## config.mk

```make
export PLATFORM = ihp-sg13g2
export DESIGN_NAME = mult_div_core
export DESIGN_NICKNAME = d
export VERILOG_FILES = /design/src/rtl/mult_div_pkg.sv /design/src/rtl/mult_div_core_booth_recode_2.sv /design/src/rtl/mult_div_core.sv
export SDC_FILE = /design/constraint.sdc
export NUM_CORES = 1
export LEC_CHECK = 0
export ABC_AREA = 1
export BUFFER_PORTS_ARGS = -buffer_cell sg13g2_buf_2
export CELL_PAD_IN_SITES_DETAIL_PLACEMENT = 2
export CELL_PAD_IN_SITES_GLOBAL_PLACEMENT = 2
export CORE_MARGIN = 24
export CORE_UTILIZATION = 35
export CTS_BUF_LIST = sg13g2_buf_16
export DETAILED_ROUTE_END_ITERATION = 8
export GPL_ROUTABILITY_DRIVEN = 0
export PLACE_DENSITY_LB_ADDON = 0.1
export SYNTH_ARGS = -nofsm -noshare
export SYNTH_HDL_FRONTEND = slang
export SYNTH_HIERARCHICAL = 1
export SYNTH_SLANG_ARGS = --single-unit
```

## constraint.sdc

```tcl
create_clock -name CLK -period 5.2 [get_ports CLK]
set_input_delay 0.52 -clock CLK [delete_from_list [all_inputs] [get_ports CLK]]
set_output_delay 0.52 -clock CLK [all_outputs]
set_load 0.02 [all_outputs]
```

## src/rtl/mult_div_pkg.sv

```systemverilog
// Shared types for the multiply/divide arithmetic stage: sequencer states,
// operation codes and the radix-4 Booth digit encoding.
package mult_div_pkg;

  typedef enum logic [2:0] {
    ST_IDLE    = 3'd0,
    ST_MUL     = 3'd1,
    ST_DIV     = 3'd2,
    ST_DIV_FIX = 3'd3,
    ST_FIN     = 3'd4
  } state_t;

  localparam logic OP_MUL = 1'b0;
  localparam logic OP_DIV = 1'b1;

  // Bit 2 is the negate flag, bits 1:0 the magnitude (0, 1 or 2).
  typedef enum logic [2:0] {
    BD_ZERO = 3'b000,
    BD_P1   = 3'b001,
    BD_P2   = 3'b010,
    BD_M1   = 3'b101,
    BD_M2   = 3'b110
  } booth_t;

endpackage

```

## src/rtl/mult_div_core_booth_recode_2.sv

```systemverilog
// Radix-4 Booth recoder: maps a 3-bit multiplier window {b(2i+1), b(2i), b(2i-1)}
// to a digit magnitude select and a negate flag.
module booth_recode_2
  import mult_div_pkg::*;
(
  input  logic [2:0] win,
  output logic [1:0] sel,
  output logic       neg
);

  booth_t     digit_s;
  logic [2:0] code_s;

  // Window to digit lookup
  always_comb begin
    digit_s = BD_ZERO;
    case (win)
      3'b000, 3'b111: digit_s = BD_ZERO;
      3'b001, 3'b010: digit_s = BD_P1;
      3'b011:         digit_s = BD_P2;
      3'b100:         digit_s = BD_M2;
      3'b101, 3'b110: digit_s = BD_M1;
      default:        digit_s = BD_ZERO;
    endcase
  end

  assign code_s = digit_s;
  assign sel    = code_s[1:0];
  assign neg    = code_s[2];

endmodule

```

## src/rtl/mult_div_core.sv

```systemverilog
// Word-level signed multiply (radix-4 Booth) / restoring divide stage with a
// BUSY/DONE handshake; results hold until the next operation completes.
module mult_div_core
  import mult_div_pkg::*;
#(
  parameter int WIDTH = 26
) (
  input  logic             CLK,
  input  logic             RST,
  input  logic             START,
  input  logic             OP,
  input  logic [WIDTH-1:0] OPA,
  input  logic [WIDTH-1:0] OPB,
  output logic             BUSY,
  output logic             DONE,
  output logic [WIDTH-1:0] RES_HI,
  output logic [WIDTH-1:0] RES_LO,
  output logic             OVF
);

  localparam int W  = WIDTH;
  localparam int AW = 2 * W + 2;
  localparam int CW = $clog2(W + 1);
  localparam logic [CW-1:0] MUL_LAST = CW'(W / 2 - 1);
  localparam logic [CW-1:0] DIV_LAST = CW'(W - 1);
  localparam logic [W-1:0]  MOST_NEG = {1'b1, {(W-1){1'b0}}};

  state_t         state_r;
  logic [CW-1:0]  step_r;
  logic [W-1:0]   opa_r;
  logic [W-1:0]   opb_r;
  logic [AW-1:0]  acc_r;
  logic           prev_r;
  logic [W-1:0]   rem_r;
  logic [W-1:0]   quo_r;
  logic [W-1:0]   dvs_r;
  logic           busy_r;
  logic           done_r;
  logic [W-1:0]   res_hi_r;
  logic [W-1:0]   res_lo_r;
  logic           ovf_r;

  logic           accept_s;
  logic [2:0]     win_s;
  logic [1:0]     sel_s;
  logic           neg_s;
  logic [W+1:0]   mcand_s;
  logic [W+1:0]   pp_mag_s;
  logic [W+1:0]   pp_s;
  logic [W+1:0]   hi_sum_s;
  logic [AW-1:0]  acc_nxt_s;
  logic [W-1:0]   opa_mag_s;
  logic [W-1:0]   opb_mag_s;
  logic [W:0]     shift_s;
  logic           fits_s;
  logic [W-1:0]   rem_nxt_s;
  logic [W-1:0]   q_fix_s;
  logic [W-1:0]   r_fix_s;
  logic           ovf_fix_s;

  assign accept_s = START && ((state_r == ST_IDLE) || (state_r == ST_FIN));

  assign win_s   = {acc_r[1:0], prev_r};
  assign mcand_s = {{2{opa_r[W-1]}}, opa_r};

  booth_recode_2 u_booth (
    .win (win_s),
    .sel (sel_s),
    .neg (neg_s)
  );

  // Booth partial product for the current step
  always_comb begin
    pp_mag_s = {(W+2){1'b0}};
    case (sel_s)
      2'd1:    pp_mag_s = mcand_s;
      2'd2:    pp_mag_s = {mcand_s[W:0], 1'b0};
      default: pp_mag_s = {(W+2){1'b0}};
    endcase
    if (neg_s) begin
      pp_s = ~pp_mag_s + (W+2)'(1);
    end else begin
      pp_s = pp_mag_s;
    end
  end

  assign hi_sum_s  = acc_r[AW-1:W] + pp_s;
  assign acc_nxt_s = {{2{hi_sum_s[W+1]}}, hi_sum_s, acc_r[W-1:2]};

  // Operand magnitudes; |most negative| still fits W unsigned bits
  always_comb begin
    if (OPA[W-1]) begin
      opa_mag_s = ~OPA + W'(1);
    end else begin
      opa_mag_s = OPA;
    end
    if (OPB[W-1]) begin
      opb_mag_s = ~OPB + W'(1);
    end else begin
      opb_mag_s = OPB;
    end
  end

  // Remainder stays below the divisor, so W bits hold it between steps
  assign shift_s   = {rem_r, quo_r[W-1]};
  assign fits_s    = (shift_s >= {1'b0, dvs_r});
  assign rem_nxt_s = shift_s[W-1:0] - dvs_r;

  // Sign correction applied in the DIV_FIX cycle
  always_comb begin
    if (opa_r[W-1] ^ opb_r[W-1]) begin
      q_fix_s = ~quo_r + W'(1);
    end else begin
      q_fix_s = quo_r;
    end
    if (opb_r[W-1]) begin
      r_fix_s = ~rem_r + W'(1);
    end else begin
      r_fix_s = rem_r;
    end
    ovf_fix_s = (opb_r == MOST_NEG) && (opa_r == {W{1'b1}});
  end

  // Sequencer, datapath registers and registered outputs
  always_ff @(posedge CLK or posedge RST) begin
    if (RST) begin
      state_r  <= ST_IDLE;
      step_r   <= {CW{1'b0}};
      opa_r    <= {W{1'b0}};
      opb_r    <= {W{1'b0}};
      acc_r    <= {AW{1'b0}};
      prev_r   <= 1'b0;
      rem_r    <= {W{1'b0}};
      quo_r    <= {W{1'b0}};
      dvs_r    <= {W{1'b0}};
      busy_r   <= 1'b0;
      done_r   <= 1'b0;
      res_hi_r <= {W{1'b0}};
      res_lo_r <= {W{1'b0}};
      ovf_r    <= 1'b0;
    end else begin
      done_r <= 1'b0;
      case (state_r)
        ST_IDLE, ST_FIN: begin
          if (accept_s) begin
            opa_r   <= OPA;
            opb_r   <= OPB;
            acc_r   <= {{(W+2){1'b0}}, OPB};
            prev_r  <= 1'b0;
            rem_r   <= {W{1'b0}};
            quo_r   <= opb_mag_s;
            dvs_r   <= opa_mag_s;
            step_r  <= {CW{1'b0}};
            busy_r  <= 1'b1;
            state_r <= (OP == OP_DIV) ? ST_DIV : ST_MUL;
          end else begin
            busy_r  <= 1'b0;
            state_r <= ST_IDLE;
          end
        end
        ST_MUL: begin
          acc_r  <= acc_nxt_s;
          prev_r <= acc_r[1];
          if (step_r == MUL_LAST) begin
            res_hi_r <= acc_nxt_s[2*W-1:W];
            res_lo_r <= acc_nxt_s[W-1:0];
            ovf_r    <= 1'b0;
            step_r   <= {CW{1'b0}};
            busy_r   <= 1'b0;
            done_r   <= 1'b1;
            state_r  <= ST_FIN;
          end else begin
            step_r <= step_r + CW'(1);
          end
        end
        ST_DIV: begin
          if (dvs_r == {W{1'b0}}) begin
            res_hi_r <= opb_r;
            res_lo_r <= {W{1'b0}};
            ovf_r    <= 1'b1;
            busy_r   <= 1'b0;
            done_r   <= 1'b1;
            state_r  <= ST_FIN;
          end else begin
            if (fits_s) begin
              rem_r <= rem_nxt_s;
              quo_r <= {quo_r[W-2:0], 1'b1};
            end else begin
              rem_r <= shift_s[W-1:0];
              quo_r <= {quo_r[W-2:0], 1'b0};
            end
            if (step_r == DIV_LAST) begin
              step_r  <= {CW{1'b0}};
              state_r <= ST_DIV_FIX;
            end else begin
              step_r <= step_r + CW'(1);
            end
          end
        end
        ST_DIV_FIX: begin
          res_hi_r <= r_fix_s;
          res_lo_r <= q_fix_s;
          ovf_r    <= ovf_fix_s;
          busy_r   <= 1'b0;
          done_r   <= 1'b1;
          state_r  <= ST_FIN;
        end
        default: begin
          busy_r  <= 1'b0;
          state_r <= ST_IDLE;
        end
      endcase
    end
  end

  assign BUSY   = busy_r;
  assign DONE   = done_r;
  assign RES_HI = res_hi_r;
  assign RES_LO = res_lo_r;
  assign OVF    = ovf_r;

endmodule

```

## ihp-sg13g2_excerpts/config.mk

```make
# Some lines of ihp-sg13g2/config.mk
# The design's config.mk overrides what is set with ?=.
export DONT_USE_CELLS += \
sg13g2_lgcp_1 \
sg13g2_sighold \
sg13g2_slgcp_1 \
sg13g2_dfrbp_2
export MIN_ROUTING_LAYER    ?= Metal2
export MAX_ROUTING_LAYER    ?= Metal5
```

## ihp-sg13g2_excerpts/tech.lef

```lef
# Some lines of ihp-sg13g2/lef/sg13g2_tech.lef
LAYER Metal1
  TYPE ROUTING ;
  DIRECTION HORIZONTAL ;
  PITCH 0.42 ;
  WIDTH 0.16 ;
END Metal1
LAYER Metal2
  TYPE ROUTING ;
  DIRECTION VERTICAL ;
  PITCH 0.48 ;
  WIDTH 0.20 ;
END Metal2
LAYER Metal3
  TYPE ROUTING ;
  DIRECTION HORIZONTAL ;
  PITCH 0.42 ;
  WIDTH 0.20 ;
END Metal3
LAYER Metal4
  TYPE ROUTING ;
  DIRECTION VERTICAL ;
  PITCH 0.48 ;
  WIDTH 0.20 ;
END Metal4
LAYER Metal5
  TYPE ROUTING ;
  DIRECTION HORIZONTAL ;
  PITCH 0.42 ;
  WIDTH 0.20 ;
END Metal5
# Some lines of ihp-sg13g2/lef/sg13g2_stdcell.lef
SITE CoreSite
  CLASS CORE ;
  SIZE 0.48 BY 3.78 ;
END CoreSite
```

## ihp-sg13g2_excerpts/setRC.tcl

```tcl
# Some lines of ihp-sg13g2/setRC.tcl
# kohm/um and pF/um, for estimates until the routed wires are extracted.
set_layer_rc -layer Metal2 -resistance 2.53519E-03 -capacitance 1.69121E-04
set_layer_rc -layer Metal3 -resistance 1.54329E-03 -capacitance 1.82832E-04
set_layer_rc -layer Metal4 -resistance 6.31424E-04 -capacitance 1.66454E-04
set_layer_rc -layer Metal5 -resistance 6.84051E-04 -capacitance 8.57431E-05
set_wire_rc -signal -resistance 2.07259E-03 -capacitance 1.73072E-04
set_wire_rc -clock -resistance 2.48603E-03 -capacitance 1.44812E-04
```

## ihp-sg13g2_excerpts/cells.lib

```liberty
/* An excerpt, not the whole library; the values are those that the flow read. It holds, for a
   selection of cell families, the type with the most total area after synthesis of the first run.
   It also covers part of the worst setup path after synthesis of the first run. Some of that path's
   arcs have their delay table, in full. Other cells, attributes and tables are omitted. */
/* ihp-sg13g2/lib/sg13g2_stdcell_typ_1p20V_25C.lib */
library (sg13g2_stdcell_typ_1p20V_25C) {
  delay_model : table_lookup;
  capacitive_load_unit (1,pf);
  leakage_power_unit : "1pW";
  time_unit : "1ns";
  voltage_unit : "1V";
  nom_temperature : 25;
  nom_voltage : 1.2;
  operating_conditions (sg13g2_stdcell_typ_1p20V_25C) {
    process : 1;
    temperature : 25;
    voltage : 1.2;
  }
  lu_table_template (TIMING_DELAY_7x7ds1) {
    variable_1 : input_net_transition;
    variable_2 : total_output_net_capacitance;
  }
  cell (sg13g2_and2_1) {
    area : 9.072;
    pin (X) {
      direction : "output";
      function : "(A*B)";
      timing () {
        related_pin : "B";
        timing_sense : positive_unate;
        timing_type : combinational;
        cell_fall (TIMING_DELAY_7x7ds1) {
          index_1 ("0.0186, 0.0966, 0.174, 0.3294, 0.6408, 1.263, 2.5074");
          index_2 ("0.001, 0.0234, 0.039, 0.0648, 0.108, 0.18, 0.3");
          values ( \
            "0.0614448, 0.117965, 0.153018, 0.210706, 0.306659, 0.466508, 0.732921", \
            "0.0973659, 0.155017, 0.190214, 0.247848, 0.344, 0.503835, 0.770086", \
            "0.120862, 0.179861, 0.215178, 0.272913, 0.36892, 0.528953, 0.795142", \
            "0.154212, 0.216689, 0.252002, 0.309939, 0.406068, 0.566132, 0.832455", \
            "0.199945, 0.269128, 0.304506, 0.362277, 0.458214, 0.618285, 0.88465", \
            "0.256306, 0.336777, 0.373573, 0.431159, 0.526749, 0.68673, 0.952606", \
            "0.325908, 0.424188, 0.463893, 0.524454, 0.62005, 0.77953, 1.04597" \
          );
        }
      }
    }
    pin (A) {
      direction : "input";
      capacitance : 0.00254256;
    }
    pin (B) {
      direction : "input";
      capacitance : 0.00253612;
    }
  }
  cell (sg13g2_dfrbpq_1) {
    area : 48.9888;
    cell_leakage_power : 510.516;
    pin (Q) {
      direction : "output";
      function : "IQ";
    }
    pin (CLK) {
      direction : "input";
      capacitance : 0.00276968;
    }
    pin (D) {
      direction : "input";
      capacitance : 0.00141962;
    }
    pin (RESET_B) {
      direction : "input";
      capacitance : 0.00508666;
    }
    ff (IQ,IQN) {
      clear : "RESET_B'";
      clocked_on : "CLK";
      next_state : "D";
    }
  }
  cell (sg13g2_nand2_1) {
    area : 7.2576;
    cell_leakage_power : 81.2456;
    pin (Y) {
      direction : "output";
      function : "!(A*B)";
    }
    pin (A) {
      direction : "input";
      capacitance : 0.00288593;
    }
    pin (B) {
      direction : "input";
      capacitance : 0.00297812;
    }
  }
  cell (sg13g2_nand2_2) {
    area : 10.8864;
    pin (Y) {
      direction : "output";
      function : "!(A*B)";
      timing () {
        related_pin : "A";
        timing_sense : negative_unate;
        timing_type : combinational;
        cell_fall (TIMING_DELAY_7x7ds1) {
          index_1 ("0.0186, 0.0966, 0.174, 0.3294, 0.6408, 1.263, 2.5074");
          index_2 ("0.001, 0.0468, 0.078, 0.1296, 0.216, 0.36, 0.6");
          values ( \
            "0.027759, 0.128487, 0.194985, 0.3049, 0.488909, 0.795165, 1.30555", \
            "0.0486642, 0.169885, 0.237191, 0.347275, 0.531201, 0.837848, 1.34838", \
            "0.0604594, 0.205843, 0.277278, 0.388975, 0.572965, 0.879277, 1.39052", \
            "0.0763355, 0.262417, 0.345925, 0.467489, 0.655471, 0.962134, 1.4726", \
            "0.099341, 0.346731, 0.452737, 0.598365, 0.809961, 1.12933, 1.64114", \
            "0.131764, 0.467953, 0.607116, 0.796369, 1.05556, 1.42464, 1.97195", \
            "0.178595, 0.631576, 0.82412, 1.07624, 1.41814, 1.88283, 2.53313" \
          );
        }
      }
    }
    pin (A) {
      direction : "input";
      capacitance : 0.00559162;
    }
    pin (B) {
      direction : "input";
      capacitance : 0.00571313;
    }
  }
  cell (sg13g2_o21ai_1) {
    area : 9.072;
    cell_leakage_power : 126.64;
    pin (Y) {
      direction : "output";
      function : "!((A1+A2)*B1)";
    }
    pin (A1) {
      direction : "input";
      capacitance : 0.00337155;
    }
    pin (A2) {
      direction : "input";
      capacitance : 0.0033406;
    }
    pin (B1) {
      direction : "input";
      capacitance : 0.00320963;
    }
  }
  cell (sg13g2_xnor2_1) {
    area : 14.5152;
    cell_leakage_power : 194.767;
    pin (Y) {
      direction : "output";
      function : "!(A^B)";
    }
    pin (A) {
      direction : "input";
      capacitance : 0.00562179;
    }
    pin (B) {
      direction : "input";
      capacitance : 0.00508831;
    }
  }
}
```

; The excerpt's cells in the synthesized netlist of the first run
[synth_cell_usage]
columns = cell, count, area_um2
row1 = dfrbpq_1, 245, 12002.3
row2 = nand2_1, 360, 2612.7
row3 = o21ai_1, 207, 1877.9
row4 = xnor2_1, 112, 1625.7
row5 = nand2_2, 28, 304.8
row6 = and2_1, 11, 99.8
row7 = types not in the excerpt (27), 1181, 10014.0
row8 = all cells, 2144, 28537.2

; Slew, load and delay along the worst setup path after synthesis of the first run
; Ideal clock, no wire load.
[synth_launch]
kind = reg-to-reg
launch_clk_at_ns = 0.0000
[synth_path_arcs]
columns = cell, pins, edge_in_out, input_transition_ns, fanout, load_cap_pF, arc_delay_ns, t_out_ns
row1 = dfrbpq_1, CLK -> Q, rise -> rise, 0.0000, 5, 0.0203, 0.2033, 0.2033
row2 = nand3_1, C -> Y, rise -> fall, 0.0911, 1, 0.0029, 0.0927, 0.2961
row3 = nand2_1, B -> Y, fall -> rise, 0.0567, 1, 0.0087, 0.0639, 0.3600
row4 = buf_8, A -> X, rise -> rise, 0.0551, 4, 0.0206, 0.0813, 0.4413
row5 = nor2_2, A -> Y, rise -> fall, 0.0255, 1, 0.0084, 0.0353, 0.4766
row6 = buf_8, A -> X, fall -> fall, 0.0262, 8, 0.0288, 0.0764, 0.5531
row7 = nand2_2, A -> Y, fall -> rise, 0.0266, 4, 0.0137, 0.0414, 0.5945
row8 = nor2b_2, B_N -> Y, rise -> rise, 0.0438, 3, 0.0088, 0.1137, 0.7083
row9 = nand3_1, A -> Y, rise -> fall, 0.0614, 2, 0.0083, 0.1044, 0.8126
row10 = nor2_2, B -> Y, fall -> rise, 0.0976, 2, 0.0059, 0.0696, 0.8823
row11 = nand3_1, A -> Y, rise -> fall, 0.0565, 3, 0.0112, 0.1205, 1.0028
row12 = nor2_2, B -> Y, fall -> rise, 0.1191, 2, 0.0087, 0.0844, 1.0872
row13 = [16 not listed], n/a, n/a, n/a, n/a, n/a, n/a, n/a
row14 = nand3_1, A -> Y, rise -> fall, 0.0249, 3, 0.0080, 0.0892, 2.2208
row15 = and2_1, B -> X, fall -> fall, 0.0960, 2, 0.0110, 0.1229, 2.3437
row16 = inv_2, A -> Y, fall -> rise, 0.0459, 1, 0.0058, 0.0313, 2.3750
row17 = nor2_2, B -> Y, rise -> fall, 0.0244, 3, 0.0111, 0.0344, 2.4094
row18 = nor2_2, B -> Y, fall -> rise, 0.0355, 2, 0.0089, 0.0605, 2.4699
row19 = inv_2, A -> Y, rise -> fall, 0.0570, 3, 0.0146, 0.0459, 2.5159
row20 = nor3_2, A -> Y, fall -> rise, 0.0346, 1, 0.0058, 0.0966, 2.6124
row21 = nor2b_2, A -> Y, rise -> fall, 0.0763, 1, 0.0029, 0.0375, 2.6499
row22 = nand3_1, B -> Y, fall -> rise, 0.0233, 1, 0.0057, 0.0447, 2.6946
row23 = nand2_2, A -> Y, rise -> fall, 0.0469, 2, 0.0110, 0.0589, 2.7535
row24 = nand2_2, A -> Y, fall -> rise, 0.0493, 1, 0.0058, 0.0356, 2.7891
row25 = a21oi_2, A1 -> Y, rise -> fall, 0.0333, 1, 0.0014, 0.0422, 2.8314
[synth_capture]
arrival_ns = 2.8314
t_required_ns = 5.0752
setup_slack_ns = 2.2438

==> results of run 1 <==
routing by layer:
layer   GRT usage (%)  part of all wire [%]  vias to the layer above
Metal5              0                 0.025                        -
Metal2           22.0                    52                     6997
Metal4              0                   1.1                        4
Metal3           15.8                    47                      120
Metal1              -                     -                     7561
final timing paths:
| path | start | to | slack (ps) | cells after the start |
|---|---|---|---|---|
| min | RES_LO[11] | RES_LO[11] | 290 | 2 |
| min in group asynchronous | RST | quo_r[22] | 710 | 2 |
| max | acc_r[0] | RES_HI[23] | 1470 | 34 |
| max reg2reg | acc_r[0] | RES_HI[23] | 1470 | 34 |
| max in group asynchronous | RST | opa_r[6] | 3160 | 7 |
| min reg2reg | RES_LO[11] | RES_LO[11] | 290 | 2 |
kinds of logic (layout without fill, tap and decap cells):
family	count (synthesis)	in the layout
compound gates	489	489
xor+xnor	128	128
buf+inv	426	606
flops	245	245
mux	10	10
simple gates	846	846
sequential cells by signal, indices dropped and copies added, names as in the netlist:
name     count
state_r      3
quo_r       26
acc_r       52
RES_LO      26
BUSY         1
OVF          1
DONE         1
dvs_r       25
RES_HI      26
opb_r       26
opa_r       26
prev_r       1
rem_r       26
step_r       5
synth_stat cells (all sizes together):
master and number:
or2 3, o21ai 207, buf 138, dfrbpq 245, inv 288, nor3 23
and3 4, nor4 13, nor2 200, xnor2 112, a21oi 147, a22oi 88
a21o 20, nand2 388, nor2b 24, nand3b 11, mux2 10, xor2 16
nand3 126, a221oi 27, nand4 18, and2 11, nand2b 25
worst register-to-register path, delay by kind of cell, from the launching register on:
family / cells / stage delay, ps
AND/OR/NAND/NOR: 26 / 2570
buffers and inverters: 5 / 350
XOR/XNOR: 2 / 330
flip-flops: 1 / 230
AO/OA/AOI/OAI: 1 / 110
per-stage QoR:
stage / utilization, % / instance area [sq um] / setup slack (ps)
detailed placement: 37.2 / 29700 / 1510
CTS: 39.5 / 31500 / 1500
global placement: 37.2 / 29700 / 1800
finish: 39.5 / 31500 / 1470
floorplan: - / 28500 / 331
global route: 39.5 / 31500 / 1030
layout make-up:
class                      count  area share (%)
timing repair buffer         276            6.99
inverter                     288            5.12
clock buffer                  41            5.90
multi-input combinational   1473            43.9
clock inverter                 1          0.0345
sequential                   245            38.1
==> impl_metrics.py, run 1 <==
metrics = {
    "global_routing": {
        "grt_antenna_before_repair": 0,
        "first_global_vias": 16100,
        "grt_max_degree": 9,
        "grt_remaining_overflow": 0,
        "grt_util_all_layers_pct": 9.30,
        "grt_pass1_wl_microns": 120000,
    },
    "final_layout": {
        "final_common_cell": "nand2_1",
        "nets": 2380,
        "fill_cells": 5586,
        "ff_latch_area_sq_um": 12000,
        "finalNonFillerCells": 2324,
        "multi_input_area_sq_um": 13800,
        "layout-drive-gt1-share_pct": 10.3,
        "num_antenna_cells": 0,
        "most-common-layout-cells": "nand2_1, inv_1, dfrbpq_1",
        "syn2layout_area_growth_pct": 10.5,
    },
    "critical_path": {
        "type_of_the_worst_setup_path": "reg -> reg",
        "path_common_cell": "nand3_1",
        "slowest_delay_ps": 230,
        "maximum_fanout_along_the_worst_path": 8,
        "end_kind": "register",
        "critical_path.n_buffers_inverters": 5,
        "crit_path_top_delay_cell": "dfrbpq_1",
        "worstPathRequired_ps": 5330,
        "worstPathArrival_ps": 3860,
        "critPathTopFamily": "simple AND/OR/NAND/NOR gates",
        "critical_path.startpoint_type": "register",
    },
    "timing": {
        "finalHoldViolCount": 0,
        "finalHoldWorstSlack_ps": 294,
        "post-route-period-util_pct": 71.7,
        "slew_headroom_pct": 82.1,
        "final.setup_skew_ps": 8.38,
        "setup_tns_ps": 0,
        "period_minus_slack_ps": 3730,
        "fanout_violations": 0,
        "maxClockFrequency_mhz": 268,
        "setup_viol_count_final": 0,
        "grt_setup_unrepaired": "false",
        "tightestPinTransition_ps": 450,
        "finalMaxSlewViolations": 0,
    },
    "clock_tree": {
        "cts-hold-fix-buffers": 0,
        "clkTransAtPathRegs_ps": 30,
        "clock-root-buffer": "buf_16",
        "worstSkewPairLatency_ps": 270,
        "maximum_root_to_sink_buffer_count": 3,
        "postCtsSetupRepairBufs": 0,
        "cts_repair_resize_count": 0,
        "cts_num_sinks": 245,
        "cts_tree": "done",
        "cts_buffers": 40,
        "cts-htree-levels": 3,
    },
    "synthesis": {
        "post_synth_and_or_nand_nor_area_fraction_pct": 24.4,
        "synth_compound_gate_area_share_pct": 16.9,
        "synthesis.area_per_instance_sq_um": 13.3,
        "synthDistinctLibCells": 33,
        "netlist_area_sq_um": 28500,
        "ys.warnings.count": 4,
        "synth.area.mux_share_pct": 0.636,
        "netlist_top_cells_area": "dfrbpq_1, nand2_1, o21ai_1",
        "yosys_register_bits": 245,
        "seq_area_frac_synth_pct": 42.1,
        "synth_largest_area_cell": "dfrbpq_1",
        "synth_fp_nets": 2200,
        "combinational_family_with_the_most_area_after_synthesis": "simple AND/OR/NAND/NOR gates",
        "synthXorXnorAreaFrac_pct": 6.51,
        "synth_top_area_share_pct": 42.1,
        "synthCells": 2144,
    },
    "route": {
        "dr_total_vias": 14700,
        "totalWireLength_microns": 79600,
        "drt-wirelength-per-cell_microns": 34.2,
        "post-route-drc-count": 0,
        "vias_per_cell": 6.32,
        "route.antenna.remaining_nets": 0,
        "metal3RoutedLength_microns": 37400,
        "drtPass1Iterations": 5,
        "iteration_0_drc_markers": 623,
        "routedLengthmetal2_microns": 41300,
        "routed-wl-metal4_microns": 861,
    },
    "placement": {
        "port_buffers": 110,
        "dpl.cell_count": 2282,
        "detailed_place_hpwl_microns": 65800,
    },
    "floorplanning": {
        "rows": 74,
        "floorplan.initialDensity_pct": 35.8,
        "design.die.area_sq_um": 111000,
        "io_pins": 111,
        "die_height_microns": 334,
        "die_w_microns": 334,
        "core-area_sq_um": 79800,
        "tapCellCount": 0,
    },
    "min_path": {
        "worst_hold_path_class": "reg -> reg",
    },
    "run": {
        "cap_viol_max_count": 0,
    },
    "outcome": {
        "outcome": "finished clean",
    },
}
Power of run 1 is left out: the tool's default activity adds up to more than one toggle a clock period on the data nets, which glitch-free logic cannot reach.
==> inputs of run 2 (changes only) <==
Clock period 5.2 ns to 3.4 ns, I/O delays scaled along.
==> impl_metrics.py, run 2 (synthesis gave the netlist of run 1 again) <==
metrics = {
    "critical_path": {
        "critPathTopFamily": "simple AND/OR/NAND/NOR gates",
        "worstReg2RegStart": "prev_r",
        "critical_path_startpoint": "prev_r",
        "reg2reg_to": "RES_HI[23]",
        "worst-r2r-cell-count": 35,
        "r2r_slack_ps": 60,
        "worstPathArrival_ps": 3480,
        "maximum_fanout_along_the_worst_path": 5,
        "crit_path_top_delay_cell": "dfrbpq_2",
        "critical_path.startpoint_type": "register",
        "critical_path.n_buffers_inverters": 6,
        "slowest_delay_ps": 200,
        "type_of_the_worst_setup_path": "reg -> reg",
        "end_kind": "register",
        "worstPathRequired_ps": 3530,
    },
    "final_layout": {
        "syn2layout_area_growth_pct": 13.3,
        "largest-register": "acc_r",
        "layout-drive-gt1-share_pct": 12.0,
        "num_antenna_cells": 0,
        "nets": 2462,
        "largest_reg_flops": 52,
        "most-common-layout-cells": "nand2_1, inv_1, dfrbpq_1",
        "final_common_cell": "nand2_1",
    },
    "floorplanning": {
        "tapCellCount": 0,
        "io_pins": 111,
        "die_w_microns": 334,
        "rows": 74,
        "die_height_microns": 334,
        "design.die.area_sq_um": 111000,
        "floorplan.initialDensity_pct": 35.8,
        "core-area_sq_um": 79800,
    },
    "placement": {
        "detailed_place_hpwl_microns": 66500,
        "port_buffers": 110,
    },
    "clock_tree": {
        "cts_buffers": 40,
        "cts_num_sinks": 245,
        "worstSkewPairLatency_ps": 270,
        "cts-hold-fix-buffers": 0,
        "maximum_root_to_sink_buffer_count": 3,
        "cts_tree": "done",
        "cts-htree-levels": 3,
        "clock-root-buffer": "buf_16",
        "clkTransAtPathRegs_ps": 20,
    },
    "global_routing": {
        "first_global_vias": 16400,
        "grt_util_all_layers_pct": 9.46,
        "grt_pass1_wl_microns": 122000,
        "grt_remaining_overflow": 0,
        "grt_max_degree": 9,
        "grt_antenna_before_repair": 0,
    },
    "route": {
        "totalWireLength_microns": 82000,
        "post-route-drc-count": 0,
        "drt-wirelength-per-cell_microns": 34.1,
        "dr_total_vias": 15000,
        "route.antenna.remaining_nets": 0,
        "routed-wl-metal4_microns": 1080,
        "drtPass1Iterations": 5,
        "vias_per_cell": 6.22,
        "iteration_0_drc_markers": 582,
        "routedLengthmetal2_microns": 43000,
        "metal3RoutedLength_microns": 38000,
    },
    "timing": {
        "grt_setup_unrepaired": "true",
        "tightestPinTransition_ps": 510,
        "post-route-period-util_pct": 98.4,
        "slew_headroom_pct": 79.7,
        "finalMaxSlewViolations": 0,
        "finalHoldViolCount": 0,
        "maxClockFrequency_mhz": 299,
        "setup_tns_ps": 0,
        "finalHoldWorstSlack_ps": 285,
        "final.setup_skew_ps": 6.77,
        "fanout_violations": 0,
        "period_minus_slack_ps": 3340,
        "setup_viol_count_final": 0,
    },
    "min_path": {
        "worst_hold_path_class": "in -> reg",
        "hold_end": "dvs_r[23]",
        "worst_hold_path.num_cells": 3,
        "min-delay-start": "OPA[23]",
    },
    "run": {
        "cap_viol_max_count": 0,
    },
    "outcome": {
        "outcome": "finished clean",
    },
}
run 2: stage by stage:
step           util [%]  instances  instance area [sq um]  worst slack, ps
6_report           40.5       2406                  32300             55.7
3_5_place_dp       37.4       2298                  29800            -9.12
2_1_floorplan         -       2144                  28500              444
4_1_cts            39.8       2345                  31800             13.8
3_3_place_gp       37.4       2298                  29800              139
5_1_grt            40.5       2406                  32300             -382
run 2: final cells by class:
| type | count | area, sq um |
|---|---|---|
| fill | 5544 | 47400 |
| multi-input combinational | 1473 | 13900 |
| sequential | 245 | 12000 |
| timing repair buffer | 358 | 2880 |
| clock buffer | 41 | 1860 |
| inverter | 288 | 1630 |
| clock inverter | 1 | 10.9 |
run 2: how the worst max path moves through the flow:
stage	endpoint	slack, ps	cells past startpoint
floorplan	RES_HI[25]	440	39
global placement	RES_HI[24]	140	35
detailed placement	RES_HI[23]	-9	34
CTS	RES_HI[23]	10	34
global route	RES_HI[24]	-380	33
finish	RES_HI[23]	60	35
run 2: worst register-to-register path, delay by kind of cell (launching register included):
kind	cells	stage delay [ps]
AOI/OAI and AO/OA	4	440
buffers and inverters	6	360
DFF	1	200
and+or+nand+nor	25	2200
run 2: layer usage:
layer	global-route usage, %	share of wire, %	vias up
Metal1	-	-	7731
Metal2	22.6	52	7114
Metal3	15.8	46	124
Metal4	0.00380	1.3	0
Metal5	0	0	-
run 2: what timing repair did:
item / 4_1_cts / 5_1_grt
endpoints found under the setup margin: 5 / 53
setup buffers: 5 / 61
pin swaps: 1 / 52
resized for setup: 0 / 39
Power of run 2 is left out for the same reason.
